## src/rtl/mode_counter.sv

```systemverilog
// mode_counter: prescaled multi-mode counter (zero / up / down / ping-pong).
// The prescaler is a clock enable on clk; no derived clocks.
// Optional feature: define MODE_COUNTER_LOAD_EN to add the load / load_val
// parallel-load ports. Without it the block has no load ports.
module mode_counter #(
  parameter int WIDTH = 4,
  parameter int DIV   = 100_000_000
) (
  input  logic             clk,
  input  logic             rst_n,
  input  logic             en,
  input  logic [1:0]       sel,
`ifdef MODE_COUNTER_LOAD_EN
  input  logic             load,
  input  logic [WIDTH-1:0] load_val,
`endif
  output logic [WIDTH-1:0] count,
  output logic             dir,
  output logic             tick,
  output logic             wrap
);

  localparam int               DIV_W    = (DIV > 1) ? $clog2(DIV) : 1;
  localparam logic [DIV_W-1:0] PRE_LAST = DIV_W'(DIV - 1);
  localparam logic [WIDTH-1:0] MAX      = '1;

  typedef enum logic [1:0] {
    MODE_ZERO = 2'd0,
    MODE_UP   = 2'd1,
    MODE_DOWN = 2'd2,
    MODE_PING = 2'd3
  } mode_t;

  logic [DIV_W-1:0] pre;
  logic             step;
  mode_t            mode;
  logic             load_now;
  logic [WIDTH-1:0] load_data;

`ifdef MODE_COUNTER_LOAD_EN
  assign load_now  = load;
  assign load_data = load_val;
`else
  assign load_now  = 1'b0;
  assign load_data = '0;
`endif

  // Step strobe and decoded mode for the current cycle.
  always_comb begin
    step = en && (pre == PRE_LAST);
    mode = mode_t'(sel);
  end

  // Prescaler: free-running modulo-DIV counter while enabled.
  always_ff @(posedge clk or negedge rst_n) begin
    if (!rst_n) begin
      pre <= '0;
    end else if (en) begin
      pre <= (pre == PRE_LAST) ? '0 : pre + 1'b1;
    end
  end

  // Count, direction and the tick/wrap pulses.
  always_ff @(posedge clk or negedge rst_n) begin
    if (!rst_n) begin
      count <= '0;
      dir   <= 1'b0;
      tick  <= 1'b0;
      wrap  <= 1'b0;
    end else begin
      tick <= step;
      wrap <= 1'b0;
      if (load_now) begin
        count <= load_data;
      end else begin
        unique case (mode)
          MODE_ZERO: begin
            count <= '0;
            dir   <= 1'b0;
          end
          MODE_UP: begin
            if (step) begin
              count <= count + 1'b1;
              dir   <= 1'b0;
              wrap  <= (count == MAX);
            end
          end
          MODE_DOWN: begin
            if (step) begin
              count <= count - 1'b1;
              dir   <= 1'b1;
              wrap  <= (count == '0);
            end
          end
          MODE_PING: begin
            if (step) begin
              if (!dir) begin
                if (count == MAX) begin
                  count <= MAX - 1'b1;
                  dir   <= 1'b1;
                  wrap  <= 1'b1;
                end else begin
                  count <= count + 1'b1;
                end
              end else begin
                if (count == '0) begin
                  count <= {{(WIDTH-1){1'b0}}, 1'b1};
                  dir   <= 1'b0;
                  wrap  <= 1'b1;
                end else begin
                  count <= count - 1'b1;
                end
              end
            end
          end
          default: ;
        endcase
      end
    end
  end

endmodule

```

## config.mk

```make
export PLATFORM = asap7
export DESIGN_NAME = mode_counter
export DESIGN_NICKNAME = d
export VERILOG_FILES = /design/src/rtl/mode_counter.sv
export SDC_FILE = /design/constraint.sdc
export NUM_CORES = 1
export LEC_CHECK = 0
export BUFFER_PORTS_ARGS = -buffer_cell BUFx2_ASAP7_75t_R
export CAP_MARGIN = 20
export CELL_PAD_IN_SITES_DETAIL_PLACEMENT = 1
export CELL_PAD_IN_SITES_GLOBAL_PLACEMENT = 1
export CORE_MARGIN = 3
export CORE_UTILIZATION = 50
export CORNER = TC
export DETAILED_ROUTE_END_ITERATION = 8
export GPL_ROUTABILITY_DRIVEN = 0
export MAX_ROUTING_LAYER = M5
export PLACE_DENSITY_LB_ADDON = 0.1
export REMOVE_ABC_BUFFERS = 1
export SYNTH_ARGS = -nofsm -noshare
export SYNTH_HDL_FRONTEND = slang
export SYNTH_SLANG_ARGS = --single-unit
```

## constraint.sdc

```tcl
# times in ps, capacitances in fF
create_clock -name clk -period 435 [get_ports clk]
set_input_delay 87 -clock clk [delete_from_list [all_inputs] [get_ports clk]]
set_output_delay 87 -clock clk [all_outputs]
set_load 2 [all_outputs]
```

# --- After elaboration in Yosys (flattened, before gate mapping) ---
# Cells that the tools add are included.
op_classes:
  eq_ne: 8
  muxes: 21
  reduce_logical: 4
  addsub: 3
ops:
  columns: ["cell", "n"]
  rows:
  - ["27-bit by 1-bit adder with 27-bit output, second input constant", 1]
  - ["27-bit == test, second input constant", 1]
  - ["27-bit two-way mux", 1]
  - ["4-bit two-way mux", 6]
  - ["4-bit case mux with 4 select lines", 1]
  - ["1-bit two-way mux", 11]
  - ["2-bit != test, second input constant", 3]
  - ["4-bit by 1-bit adder with 4-bit output, second input constant", 1]
  - ["2-bit == test, second input constant", 2]
  - ["4-bit == test, second input constant", 1]
  - ["4-bit zero test", 1]
  - ["1-bit case mux with 4 select lines", 1]
  - ["4-bit by 1-bit subtractor with 4-bit output, second input constant", 1]
  - ["1-bit case mux with 3 select lines", 1]
  - ["3-bit AND reduction", 1]
  - ["2-bit by 1-bit == test with 1-bit output, second input constant", 1]
  - ["2-bit zero test", 1]
  - ["1-bit logical AND", 1]
word_totals:
  output_inout_bits: 7
  reg_bits: 34

# --- Depth between registers and ports, before layout ---
# Gate-level depths: netlist of the first run.
logic_depth:
  depth_word: 5
  mapped_depth: 7
  ltp_nobuf: 5

# --- Worst setup path after synthesis of the first run ---
# No wires, ideal clock.
synth_timing:
  path_kind: "register -> register"
  start: "register pre[0]"
  end: "register dir"
  setup_time_ps: 25.5
  t_required_ps: 409.5
  slack_ps: 111.5
  path_stages_with_launch: 8
  n_path_buf: 2
  arrival_ps: 297.9
  period_less_slack_ps: 323.5
  path_cell_list: "DFFASRHQNx1 -> OR4x1 -> OR3x2 -> OR5x1 -> BUFx6f -> BUFx12f -> OR3x1 -> OAI21x1"
synth_via:
  elab_chain_cells: 4
  word_cells_on_any_way: 6
synth_lines:
  columns: ["element", "line", "source"]
  rows:
  - ["start, declared", "34", "logic [DIV_W-1:0] pre;"]
  - ["start signal, assigned", "59", "pre <= (pre == PRE_LAST) ? '0 : pre + 1'b1;"]
  - ["27-bit == test (*)", "50", "step = en && (pre == PRE_LAST);"]
  - ["1-bit logical AND (*)", "50", null]
  - ["2-bit != test (no line)", null, null]
  - ["3-bit AND reduction (no line) (*)", null, null]
  - ["end signal, assigned", "67", "dir <= 1'b0;"]
  - ["end signal, assigned", "79", "dir <= 1'b0;"]
  - ["end signal, assigned", "84", "dir <= 1'b0;"]
  - ["end, declared", "18", "output logic dir,"]
# Every way passes the cells marked *; elsewhere a longest branch is shown, timed or not.
# A chain may end at the register's enable or synchronous reset.

# --- Worst setup path after layout of the first run ---
layout_timing:
  start: "register pre[0]"
  end: "register count[2]"
layout_via:
  elab_chain_cells: 4
  word_cells_on_any_way: 6
layout_lines:
  columns: ["element", "line", "source"]
  rows:
  - ["27-bit == test (*)", "50", null]
  - ["1-bit logical AND (*)", "50", null]
  - ["2-bit != test (no line)", null, null]
  - ["3-bit AND reduction (no line) (*)", null, null]
  - ["end signal, assigned", "74", "count <= load_data;"]
  - ["end signal, assigned", "83", "count <= count + 1'b1;"]
  - ["end signal, assigned", "90", "count <= count - 1'b1;"]
  - ["end, declared", "17", "output logic [WIDTH-1:0] count,"]
# Marks and branches as above.

==> metrics.md, run 1 <==
| Metric | Value |
|---|---|
| Critical Path End Type | register |
| TritonCTS Sinks | 34 |
| Nets | 247 |
| Synth unique cells | 29 |
| CP startpoint kind | register |
| Crit path kind | reg -> reg |
| Pin count of the biggest net entering global routing | 35 |
| Synthesized cell area | 29.1 um2 |
| Achievable Freq | ~2.6 GHz |
| Final setup fails | 0 |
| Clock latency on the worst-skew pair | 51 ps |
| Most frequent cells in the layout | DFFASRHQNx1, TIEHIx1, INVx1 |
| Die area | 186 um2 |
| CTS Hold Bufs | 0 |
| Final slew viol count | 0 |
| DR vias | around 1900 |
| Setup TNS | 0 ps |
| Total grt overflow | 0 |
| All-Layer GR Usage | 0.0481 |
| Worst-path clk slew | between 30 and 40 ps |
| H-tree Lvls | 2 |
| Pwr dens | 7880 nW/um2 |
| Critical path required time | 470 ps |
| Dpl hpwl | 428 um |
| Synth warn | 1 |
| CTS tree | built |
| Die width | 13.6 um |
| Crit-path max FO | 18 |
| FF/Latch Area | approximately 13 um2 |
| Crit share post-route | 0.872 |
| Final Hold Fails | 0 |
| CTS resizes | 0 |
| Multi-input gate area | between 10 and 15 um2 |
| Area Growth Syn to Fin | 14.1% |
| Slew margin rel. | 0.541 |
| Die H | 13.6 um |
| DRC | 0 |
| IO buf count | 11 |
| Filler instances | between 400 and 500 |
| VDD IR-drop max | 1520 uV |
| TritonCTS buffer count | 5 |
| Max-cap viol count | 0 |
| Synth Area per Inst | approximately 0.15 um2 |
| Vias/cell | 6.48 |
| Hold Crit Class | in -> async |
| Core Region | 55.1 um2 |
| CTS max path bufs | 2 |
| Fraction of layout cells with a size suffix above 1 | 0.300 |
| Leakage power | 21.5 nW |
| First-iteration detailed-routing DRC count | between 50 and 60 |
| First-pass GRT wire length | ~900 um |
| Placed Area | 32.3 um2 |
| Diode count | 0 |
| Critical Path AT | 414 ps |
| Vias in the first global route | 1894 |
| RSZ-0062 raised after global routing | false |
| Top Ports | 12 |
| Post-route design area | roughly 33 um2 |
| Buffer count from post-CTS setup fixing | 0 |
| Starting Density | 0.528 |
| Routed Antenna Nets | 0 |
| Row cnt | 27 |
| Number of synthesized register bits | 34 |
| Detailed Route WL | 554 um |
| Worst slew pin tran | 147 ps |
| Outcome | complete, no violations |
| Sequential area share after synthesis | 0.443 |
| Synthesized instance count | slightly below 200 |
| Fin crit period | about 380 ps |
| Worst Clk Skew | 4.47 ps |
| DR pass1 iterations | 4 |
| Root cell of the clock tree | BUFx2 |
| WL/cell | between 1.5 and 2 um |
-- synth_stat cells --
| cell | instances | area, um2 |
|---|---|---|
| OA21x2 | 8 | 0.816 |
| AND3x1 | 13 | 1.14 |
| AOI21x1 | 3 | 0.350 |
| OR3x2 | 1 | 0.102 |
| NAND2x1 | 5 | 0.437 |
| OA211x2 | 1 | 0.117 |
| AND2x2 | 11 | 0.962 |
| OR2x2 | 8 | 0.700 |
| XOR2x2 | 13 | 2.08 |
| BUFx6f | 1 | 0.146 |
| TIEHIx1 | 1 | 0.0437 |
| OR4x1 | 14 | 1.43 |
| NOR2x1 | 7 | 0.612 |
| BUFx12f | 1 | 0.262 |
| OAI21x1 | 6 | 0.700 |
| INVx2 | 1 | 0.0583 |
| AO21x1 | 4 | 0.350 |
| AO221x1 | 1 | 0.146 |
| AND4x1 | 3 | 0.306 |
| OR4x2 | 1 | 0.117 |
| XNOR2x2 | 8 | 1.28 |
| NAND3x1 | 1 | 0.160 |
| BUFx2 | 4 | 0.292 |
| NOR3x1 | 1 | 0.160 |
| INVx1 | 18 | 0.787 |
| OR5x1 | 9 | 1.05 |
| OR3x1 | 17 | 1.49 |
| DFFASRHQNx1 | 34 | 12.9 |
| OR2x4 | 1 | 0.117 |
-- critical path, stage by stage, from the launching register on --
cell and delay, ps:
DFFASRHQNx1 83, OR4x1 56, OR3x2 44, OR5x1 97, NAND2x1 50, OA21x2 31
-- report_power, final --
part | internal (mW) | switching (mW)
Clock | 0.0346 | 0.0300
Sequential | 0.101 | 0.0278
Combinational | 0.0376 | 0.0306
Total | 0.173 | 0.0884
-- state kept, by name (all words and copies together), names as in the netlist --
name   flops
pre       27
dir        1
count      4
tick       1
wrap       1
-- layer usage --
layer	global-route usage	routed length, um	vias to the layer above
M7	-	0	-
M6	-	0	0
M5	0.0110	15	0
M4	0.0121	37	13
M3	0.0783	290	61
M2	0.0766	211	1110
M1	-	-	741
-- through the flow --
stage	instances	utilization	hold WS [ps]	power (mW)	setup slack, ps
after CTS	297	0.602	57.0	0.262	55.7
after detailed placement	289	0.586	60.8	0.199	63.1
after global routing	297	0.602	56.1	0.270	42.6
after global placement	289	0.586	58.9	0.196	71.2
after floorplan	223	-	55.9	0.185	91.2
final	297	0.602	57.1	0.261	55.5
-- cell families after synthesis --
family | synth area share
xor+xnor | 0.116
other cells | 0.00150
flops | 0.443
simple gates | 0.302
buf+inv | 0.0531
compound gates | 0.0852
-- layout make-up --
type | instances | share of cell area
clock buffers | 8 | 0.0268
inverters | 19 | 0.0255
multi-input cells | 136 | 0.440
flip-flops and latches | 34 | 0.388
well taps | 54 | 0.0474
tie cells | 34 | 0.0448
repair buffers | 12 | 0.0268
-- final timing paths --
kind	start	to	slack, ps	cells past startpoint
worst max-delay path	pre[0]	count[2]	55	5
worst min-delay path	rst_n	pre[11]	57	1
worst max register to register	pre[0]	count[2]	55	5
worst min register to register	pre[6]	pre[6]	60	1
max in group asynchronous	rst_n	count[0]	345	1
min in group clk	pre[6]	pre[6]	60	1
Power figures use the tool's default switching activity.
==> run 2, diff against run 1 <==
--- a/config.mk
+++ b/config.mk
@@ -6,11 +6,10 @@
 export NUM_CORES = 1
 export LEC_CHECK = 0
 export BUFFER_PORTS_ARGS = -buffer_cell BUFx2_ASAP7_75t_R
-export CAP_MARGIN = 20
 export CELL_PAD_IN_SITES_DETAIL_PLACEMENT = 1
 export CELL_PAD_IN_SITES_GLOBAL_PLACEMENT = 1
 export CORE_MARGIN = 3
-export CORE_UTILIZATION = 50
+export CORE_UTILIZATION = 54
 export CORNER = TC
 export DETAILED_ROUTE_END_ITERATION = 8
 export GPL_ROUTABILITY_DRIVEN = 0
==> constraint.sdc (replaced) <==
# times in ps, capacitances in fF
create_clock -name clk -period 440 [get_ports clk]
set_input_delay 88 -clock clk [delete_from_list [all_inputs] [get_ports clk]]
set_output_delay 88 -clock clk [all_outputs]
set_load 2 [all_outputs]
==> run 2 against run 1 <==
Against the previous run:
- total power shrank 2.7%
- combinational power shrank 1%
- highest routed layer unchanged
- clock power decreased by 6.6%
- global-route usage grew 0.22 points
- fmax shrank 1.0%
- clock skew up 0.40 ps
- non-clock buffer count did not move
- critical path type unchanged
- register-to-register slack about the same
- via count fell by 0.62%
- hold slack lost 2.3 ps
- first-iteration DRC count shrank 5.1%
==> metrics.md, run 2 (same netlist as run 1, synthesis figures left out) <==
| Metric | Value |
|---|---|
| Worst Clk Skew | 4.87 ps (+0.400 ps) |
| Die width | 13.3 um (-2.1%) |
| DRC | 0 (unchanged) |
| Outcome | complete, no violations |
| Core Region | 51.2 um2 (-7.1%) |
| Fraction of layout cells with a size suffix above 1 | 0.300 (unchanged) |
| Crit share post-route | 0.871 (-0.00116) |
| Diode count | 0 (unchanged) |
| Place WS | 65.8 ps (+2.70 ps) |
| Post-route design area | 33.1 um2 (-0.40%) |
| Fin crit period | 383 ps (+3.85 ps) |
| CTS resizes | 0 (unchanged) |
| Buffer count from post-CTS setup fixing | 0 (unchanged) |
| Critical Path End Type | register |
| TritonCTS buffer count | 5 (unchanged) |
| Top Registers | pre: 27 flops, count: 4 flops |
| Placed Area | 32.3 um2 (-0.18%) |
| Pwr dens | 7690 nW/um2 (-2.3%) |
| TritonCTS Sinks | 34 (unchanged) |
| Crit-path max FO | 18 (unchanged) |
| First-pass GRT wire length | 929 um (+3.1%) |
| CTS max path bufs | 2 (unchanged) |
| Starting Density | 0.569 (+0.0406) |
| Area Growth Syn to Fin | 13.6% |
| Hold Crit Class | in -> async |
| Setup TNS | 0 ps (unchanged) |
| Critical Path AT | 418 ps (+4 ps) |
| Final Hold Fails | 0 (unchanged) |
| CTS Hold Bufs | 0 (unchanged) |
| Hold_ws | 54.8 ps (-2.32 ps) |
| Critical register-to-register path startpoint | pre[0] |
| Pin count of the biggest net entering global routing | 35 (unchanged) |
| Detailed Route WL | 546 um (-1.4%) |
| All-Layer GR Usage | 0.0503 (+0.00224) |
| R2r endpoint | count[2] |
| Filler instances | 400 (-5.2%) |
| Total grt overflow | 0 (unchanged) |
| Die H | 13.3 um (-2.1%) |
| Slew margin rel. | 0.528 (-0.0134) |
| Vias in the first global route | 1898 (+0.21%) |
| VDD IR-drop max | 1750 uV (+15%) |
| Worst slew pin tran | 151 ps (+4.27 ps) |
| Leakage power | 21.4 nW (-0.48%) |
| Top Ports | 12 (unchanged) |
| Achievable Freq | 2.61 GHz (-1.0%) |
| DR pass1 iterations | 3 (-1) |
| Vias/cell | 6.48 (about the same) |
| Most frequent cells in the layout | DFFASRHQNx1, TIEHIx1, INVx1 |
| Final worst slack | 56.6 ps (+1.15 ps) |
| Setup crit end | count[2] |
| Row cnt | 26 (-3.7%) |
| Worst-path clk slew | 31 ps (about the same) |
| Most flops, register | pre |
| Reg2Reg Depth | 5 (unchanged) |
| Critical Path Source | pre[0] |
| Dpl hpwl | 417 um (-2.5%) |
| Power Total | 0.254 mW (-2.7%) |
| FF-to-FF setup slack | 57 ps (about the same) |
| Die area | 178 um2 (-4.2%) |
| CTS tree | built |
| First-iteration detailed-routing DRC count | 56 (-5.1%) |
| Clock latency on the worst-skew pair | 52 ps (about the same) |
| Final slew viol count | 0 (unchanged) |
| CP startpoint kind | register |
| H-tree Lvls | 2 (unchanged) |
| Final setup fails | 0 (unchanged) |
| Max-cap viol count | 0 (unchanged) |
| DR vias | 1913 (-0.62%) |
| IO buf count | 11 (unchanged) |
| Routed Antenna Nets | 0 (unchanged) |
| Crit path kind | reg -> reg |
| Root cell of the clock tree | BUFx2 |
| RSZ-0062 raised after global routing | false |
| Nets | 247 (unchanged) |
| Critical path required time | 475 ps (+5 ps) |
| Max reg flops | 27 (unchanged) |
| WL/cell | 1.85 um (-0.78%) |
-- run 2: changes by cell type in the layout (fill, tap and decap cells not counted) --
cell / previous run / this run
BUFx2: 16 / 17
BUFx10: 0 / 1
BUFx8: 3 / 1
-- run 2: how the worst min path moves through the flow --
| stage | depth (start not counted) | end | from | slack (ps) |
|---|---|---|---|---|
| after global placement | 1 | pre[6] | pre[6] | 59 |
| after global routing | 1 | pre[7] | rst_n | 55 |
| final | 1 | pre[19] | rst_n | 55 |
| after detailed placement | 1 | pre[6] | pre[6] | 61 |
| after CTS | 1 | pre[22] | rst_n | 58 |
| after floorplan | 1 | pre[6] | pre[6] | 56 |
-- run 2: report_power, final --
| group | leakage [nW] | internal, mW | switching, mW | total, mW |
|---|---|---|---|---|
| Combinational | 14.7 | 0.0372 | 0.0300 | 0.0673 |
| Sequential | 5.74 | 0.0996 | 0.0272 | 0.127 |
| Clock | 0.955 | 0.0308 | 0.0296 | 0.0604 |
| Total | 21.4 | 0.168 | 0.0868 | 0.254 |
-- run 2: through the flow --
step / util / cells
finish: 0.646 / 295
global route: 0.646 / 295
CTS: 0.646 / 295
detailed placement: 0.630 / 287
global placement: 0.630 / 287
floorplan: - / 223
-- run 2: area by class of cell --
| class | instances | area [um2] | area share |
|---|---|---|---|
| sequential | 34 | 12.9 | 0.390 |
| timing repair buffer | 12 | 0.889 | 0.0269 |
| inverter | 19 | 0.846 | 0.0256 |
| clock buffer | 8 | 0.816 | 0.0247 |
| tap | 52 | 1.52 | 0.0459 |
| tie | 34 | 1.49 | 0.0450 |
| multi-input combinational | 136 | 14.6 | 0.442 |
-- run 2: per-layer routing --
layer | track usage | vias to the layer above | routed length (um) | share of wire
M7 | - | - | 0 | 0
M6 | - | 0 | 0 | 0
M5 | 0.0101 | 0 | 10 | 0.018
M4 | 0.0117 | 15 | 50 | 0.092
M3 | 0.0777 | 101 | 277 | 0.51
M2 | 0.0870 | 1056 | 208 | 0.38
M1 | - | 741 | - | -
-- run 2: critical path, cell delays in order (launching register included) --
cell and delay (ps):
DFFASRHQNx1 82, OR4x1 56, OR3x2 44, OR5x1 97
NAND2x1 51, OA21x2 32
==> run 3, diff against run 2 <==
--- a/config.mk
+++ b/config.mk
@@ -9,7 +9,7 @@
 export CELL_PAD_IN_SITES_DETAIL_PLACEMENT = 1
 export CELL_PAD_IN_SITES_GLOBAL_PLACEMENT = 1
 export CORE_MARGIN = 3
-export CORE_UTILIZATION = 54
+export CORE_UTILIZATION = 45
 export CORNER = TC
 export DETAILED_ROUTE_END_ITERATION = 8
 export GPL_ROUTABILITY_DRIVEN = 0
==> constraint.sdc (replaced) <==
# times in ps, capacitances in fF
create_clock -name clk -period 350 [get_ports clk]
set_input_delay 17.5 -clock clk [delete_from_list [all_inputs] [get_ports clk]]
set_output_delay 17.5 -clock clk [all_outputs]
set_load 2 [all_outputs]
==> run 3 against run 2 <==
Against the previous run:
- total power is 21% higher
- fmax is 14% higher
- critical path depth is 1 higher
- hold slack worse by 51 ps
- largest power group unchanged
==> metrics.md, run 3 (same netlist as run 1, synthesis figures left out) <==
| Metric | Value |
|---|---|
| Outcome | complete, no violations |
| Crit path kind | reg -> reg |
| Final setup fails | 0 (unchanged) |
| Detailed-routing wirelength on M2 | 225 um (+8.2%) |
| Uppermost routed layer | M5 |
| Fin util | 0.553 (-0.0933) |
| Top Registers | pre: 27 flops, count: 4 flops |
| Critical path required time | 384 ps (-91 ps) |
| Reg2Reg Depth | 6 (+1) |
| Setup crit end | count[2] |
| WL/cell | 1.73 um (-6.4%) |
| Row cnt | 28 (+7.7%) |
| First-pass GRT wire length | 864 um (-7.0%) |
| All-Layer GR Usage | 0.0429 (-0.00744) |
| Worst Clk Skew | 4.00 ps (-0.870 ps) |
| Dpl hpwl | 406 um (-2.5%) |
| Critical Path AT | 370 ps (-48 ps) |
| CTS max path bufs | 2 (unchanged) |
| DRC | 0 (unchanged) |
| Setup TNS | 0 ps (unchanged) |
| CP startpoint kind | register |
| Die area | 197 um2 (+11%) |
| Hold_ws | 3.81 ps (-51.0 ps) |
| Placed Area | 32.7 um2 (+1.4%) |
| Worst slew pin tran | 146 ps (-4.65 ps) |
| Diode count | 0 (unchanged) |
| Final slew viol count | 0 (unchanged) |
| DR WL M4 | 35 um (-30%) |
| Most flops, register | pre |
| Achievable Freq | 2.98 GHz (+14%) |
| Place WS | 20.6 ps (-45.2 ps) |
| Critical Path End Type | register |
| Worst-path clk slew | 29 ps (about the same) |
| Starting Density | 0.482 (-0.0870) |
| Routed Antenna Nets | 0 (unchanged) |
| Clock latency on the worst-skew pair | 50 ps (-2 ps) |
| Vias/cell | 6.17 (-4.8%) |
| First-iteration detailed-routing DRC count | 63 (+13%) |
| Buffer count from post-CTS setup fixing | 0 (unchanged) |
| Area Growth Syn to Fin | 14.8% |
| Die H | 14.0 um (+5.2%) |
| Post-route design area | 33.4 um2 (+1.0%) |
| DR vias | 1871 (-2.2%) |
| VDD IR-drop max | 2110 uV (+21%) |
| IO buf count | 11 (unchanged) |
| Nets | 253 (+2.4%) |
| TritonCTS Sinks | 34 (unchanged) |
| RSZ-0062 raised after global routing | false |
| Final worst slack | 14.0 ps (-42.7 ps) |
| Critical-path cell list | OR4x1, OR3x2, OR5x1, BUFx3, NAND2x1, OA21x2 |
| Top Ports | 12 (unchanged) |
| FF-to-FF setup slack | 14 ps (-43 ps) |
| CTS tree | built |
| Max reg flops | 27 (unchanged) |
| Core Region | 60.4 um2 (+18%) |
| TritonCTS buffer count | 5 (unchanged) |
| Die width | 14.0 um (+5.2%) |
| Detailed Route WL | 525 um (-3.8%) |
| R2r endpoint | count[2] |
| Hold Crit Class | in -> async |
| Filler instances | 435 (+8.8%) |
| Max-cap viol count | 0 (unchanged) |
| CP peak stage delay | 71 ps (-26 ps) |
| Fraction of layout cells with a size suffix above 1 | 0.312 (+0.0113) |
| Slew margin rel. | 0.542 (+0.0145) |
| Crit-path max FO | 17 (-1) |
| Most frequent cells in the layout | DFFASRHQNx1, TIEHIx1, INVx1, BUFx2, OR3x1 |
| Final Hold Fails | 0 (unchanged) |
| Pin count of the biggest net entering global routing | 35 (unchanged) |
| Crit share post-route | 0.960 (+0.0888) |
| Total grt overflow | 0 (unchanged) |
| Root cell of the clock tree | BUFx2 |
| DR pass1 iterations | 2 (-1) |
| Critical Path Source | pre[2] |
| Pwr dens | 9200 nW/um2 (+20%) |
| Critical register-to-register path startpoint | pre[2] |
| Fin crit period | 336 ps (-47.3 ps) |
| Vias in the first global route | 1855 (-2.3%) |
| Leakage power | 21.8 nW (+1.9%) |
| CP max stage cell | DFFASRHQNx1 |
| H-tree Lvls | 2 (unchanged) |
| WL M3 | 256 um (-7.6%) |
## run 3: changes by cell type in the layout (fill, tap and decap cells not counted), sizes merged
| cell | change |
|---|---|
| BUF | +4 |
## run 3: what timing repair did
item / 4_1_cts / 5_1_grt
hold buffers: 2 / 0
gates resized for setup: 0 / 0
hold endpoints to repair: 36 / 0
## run 3: stage by stage
stage / total power [mW] / std cells
after CTS: 0.309 / 303
after global routing: 0.319 / 303
after detailed placement: 0.251 / 295
after floorplan: 0.230 / 223
final: 0.307 / 303
after global placement: 0.250 / 295
## run 3: area by class of cell
class | instances | area, um2 | area share
multi-input combinational | 136 | 14.6 | 0.438
sequential | 34 | 12.9 | 0.386
tap | 56 | 1.63 | 0.0489
tie | 34 | 1.49 | 0.0445
timing repair buffer | 18 | 1.39 | 0.0415
inverter | 19 | 0.846 | 0.0253
clock buffer | 6 | 0.539 | 0.0162
## run 3: per-layer routing
layer,track usage,vias up
M3,0.0642,47
M5,0.00895,0
M7,-,-
M4,0.0154,10
M2,0.0719,1063
M6,-,0
M1,-,751
## run 3: worst min path at each step
stage	from	to	slack, ps	cells past startpoint
3_3_place_gp	rst_n	pre[24]	49	1
6_report	rst_n	pre[24]	4	2
2_1_floorplan	rst_n	count[0]	-4	0
4_1_cts	rst_n	pre[24]	4	2
5_1_grt	rst_n	pre[24]	5	2
3_5_place_dp	rst_n	pre[24]	48	1
## run 3: critical path, delay by kind of cell (launching register included)
family / cells / cell delay, ps
buffers and inverters: 1 / 33
flip-flops: 1 / 71
AO/OA/AOI/OAI: 1 / 27
AND/OR/NAND/NOR: 4 / 183
## run 3: power breakdown
group	internal (mW)	switching (mW)	total, mW
sequential	0.125	0.0308	0.156
clock	0.0242	0.0343	0.0584
combinational	0.0512	0.0417	0.0929
total	0.201	0.107	0.307
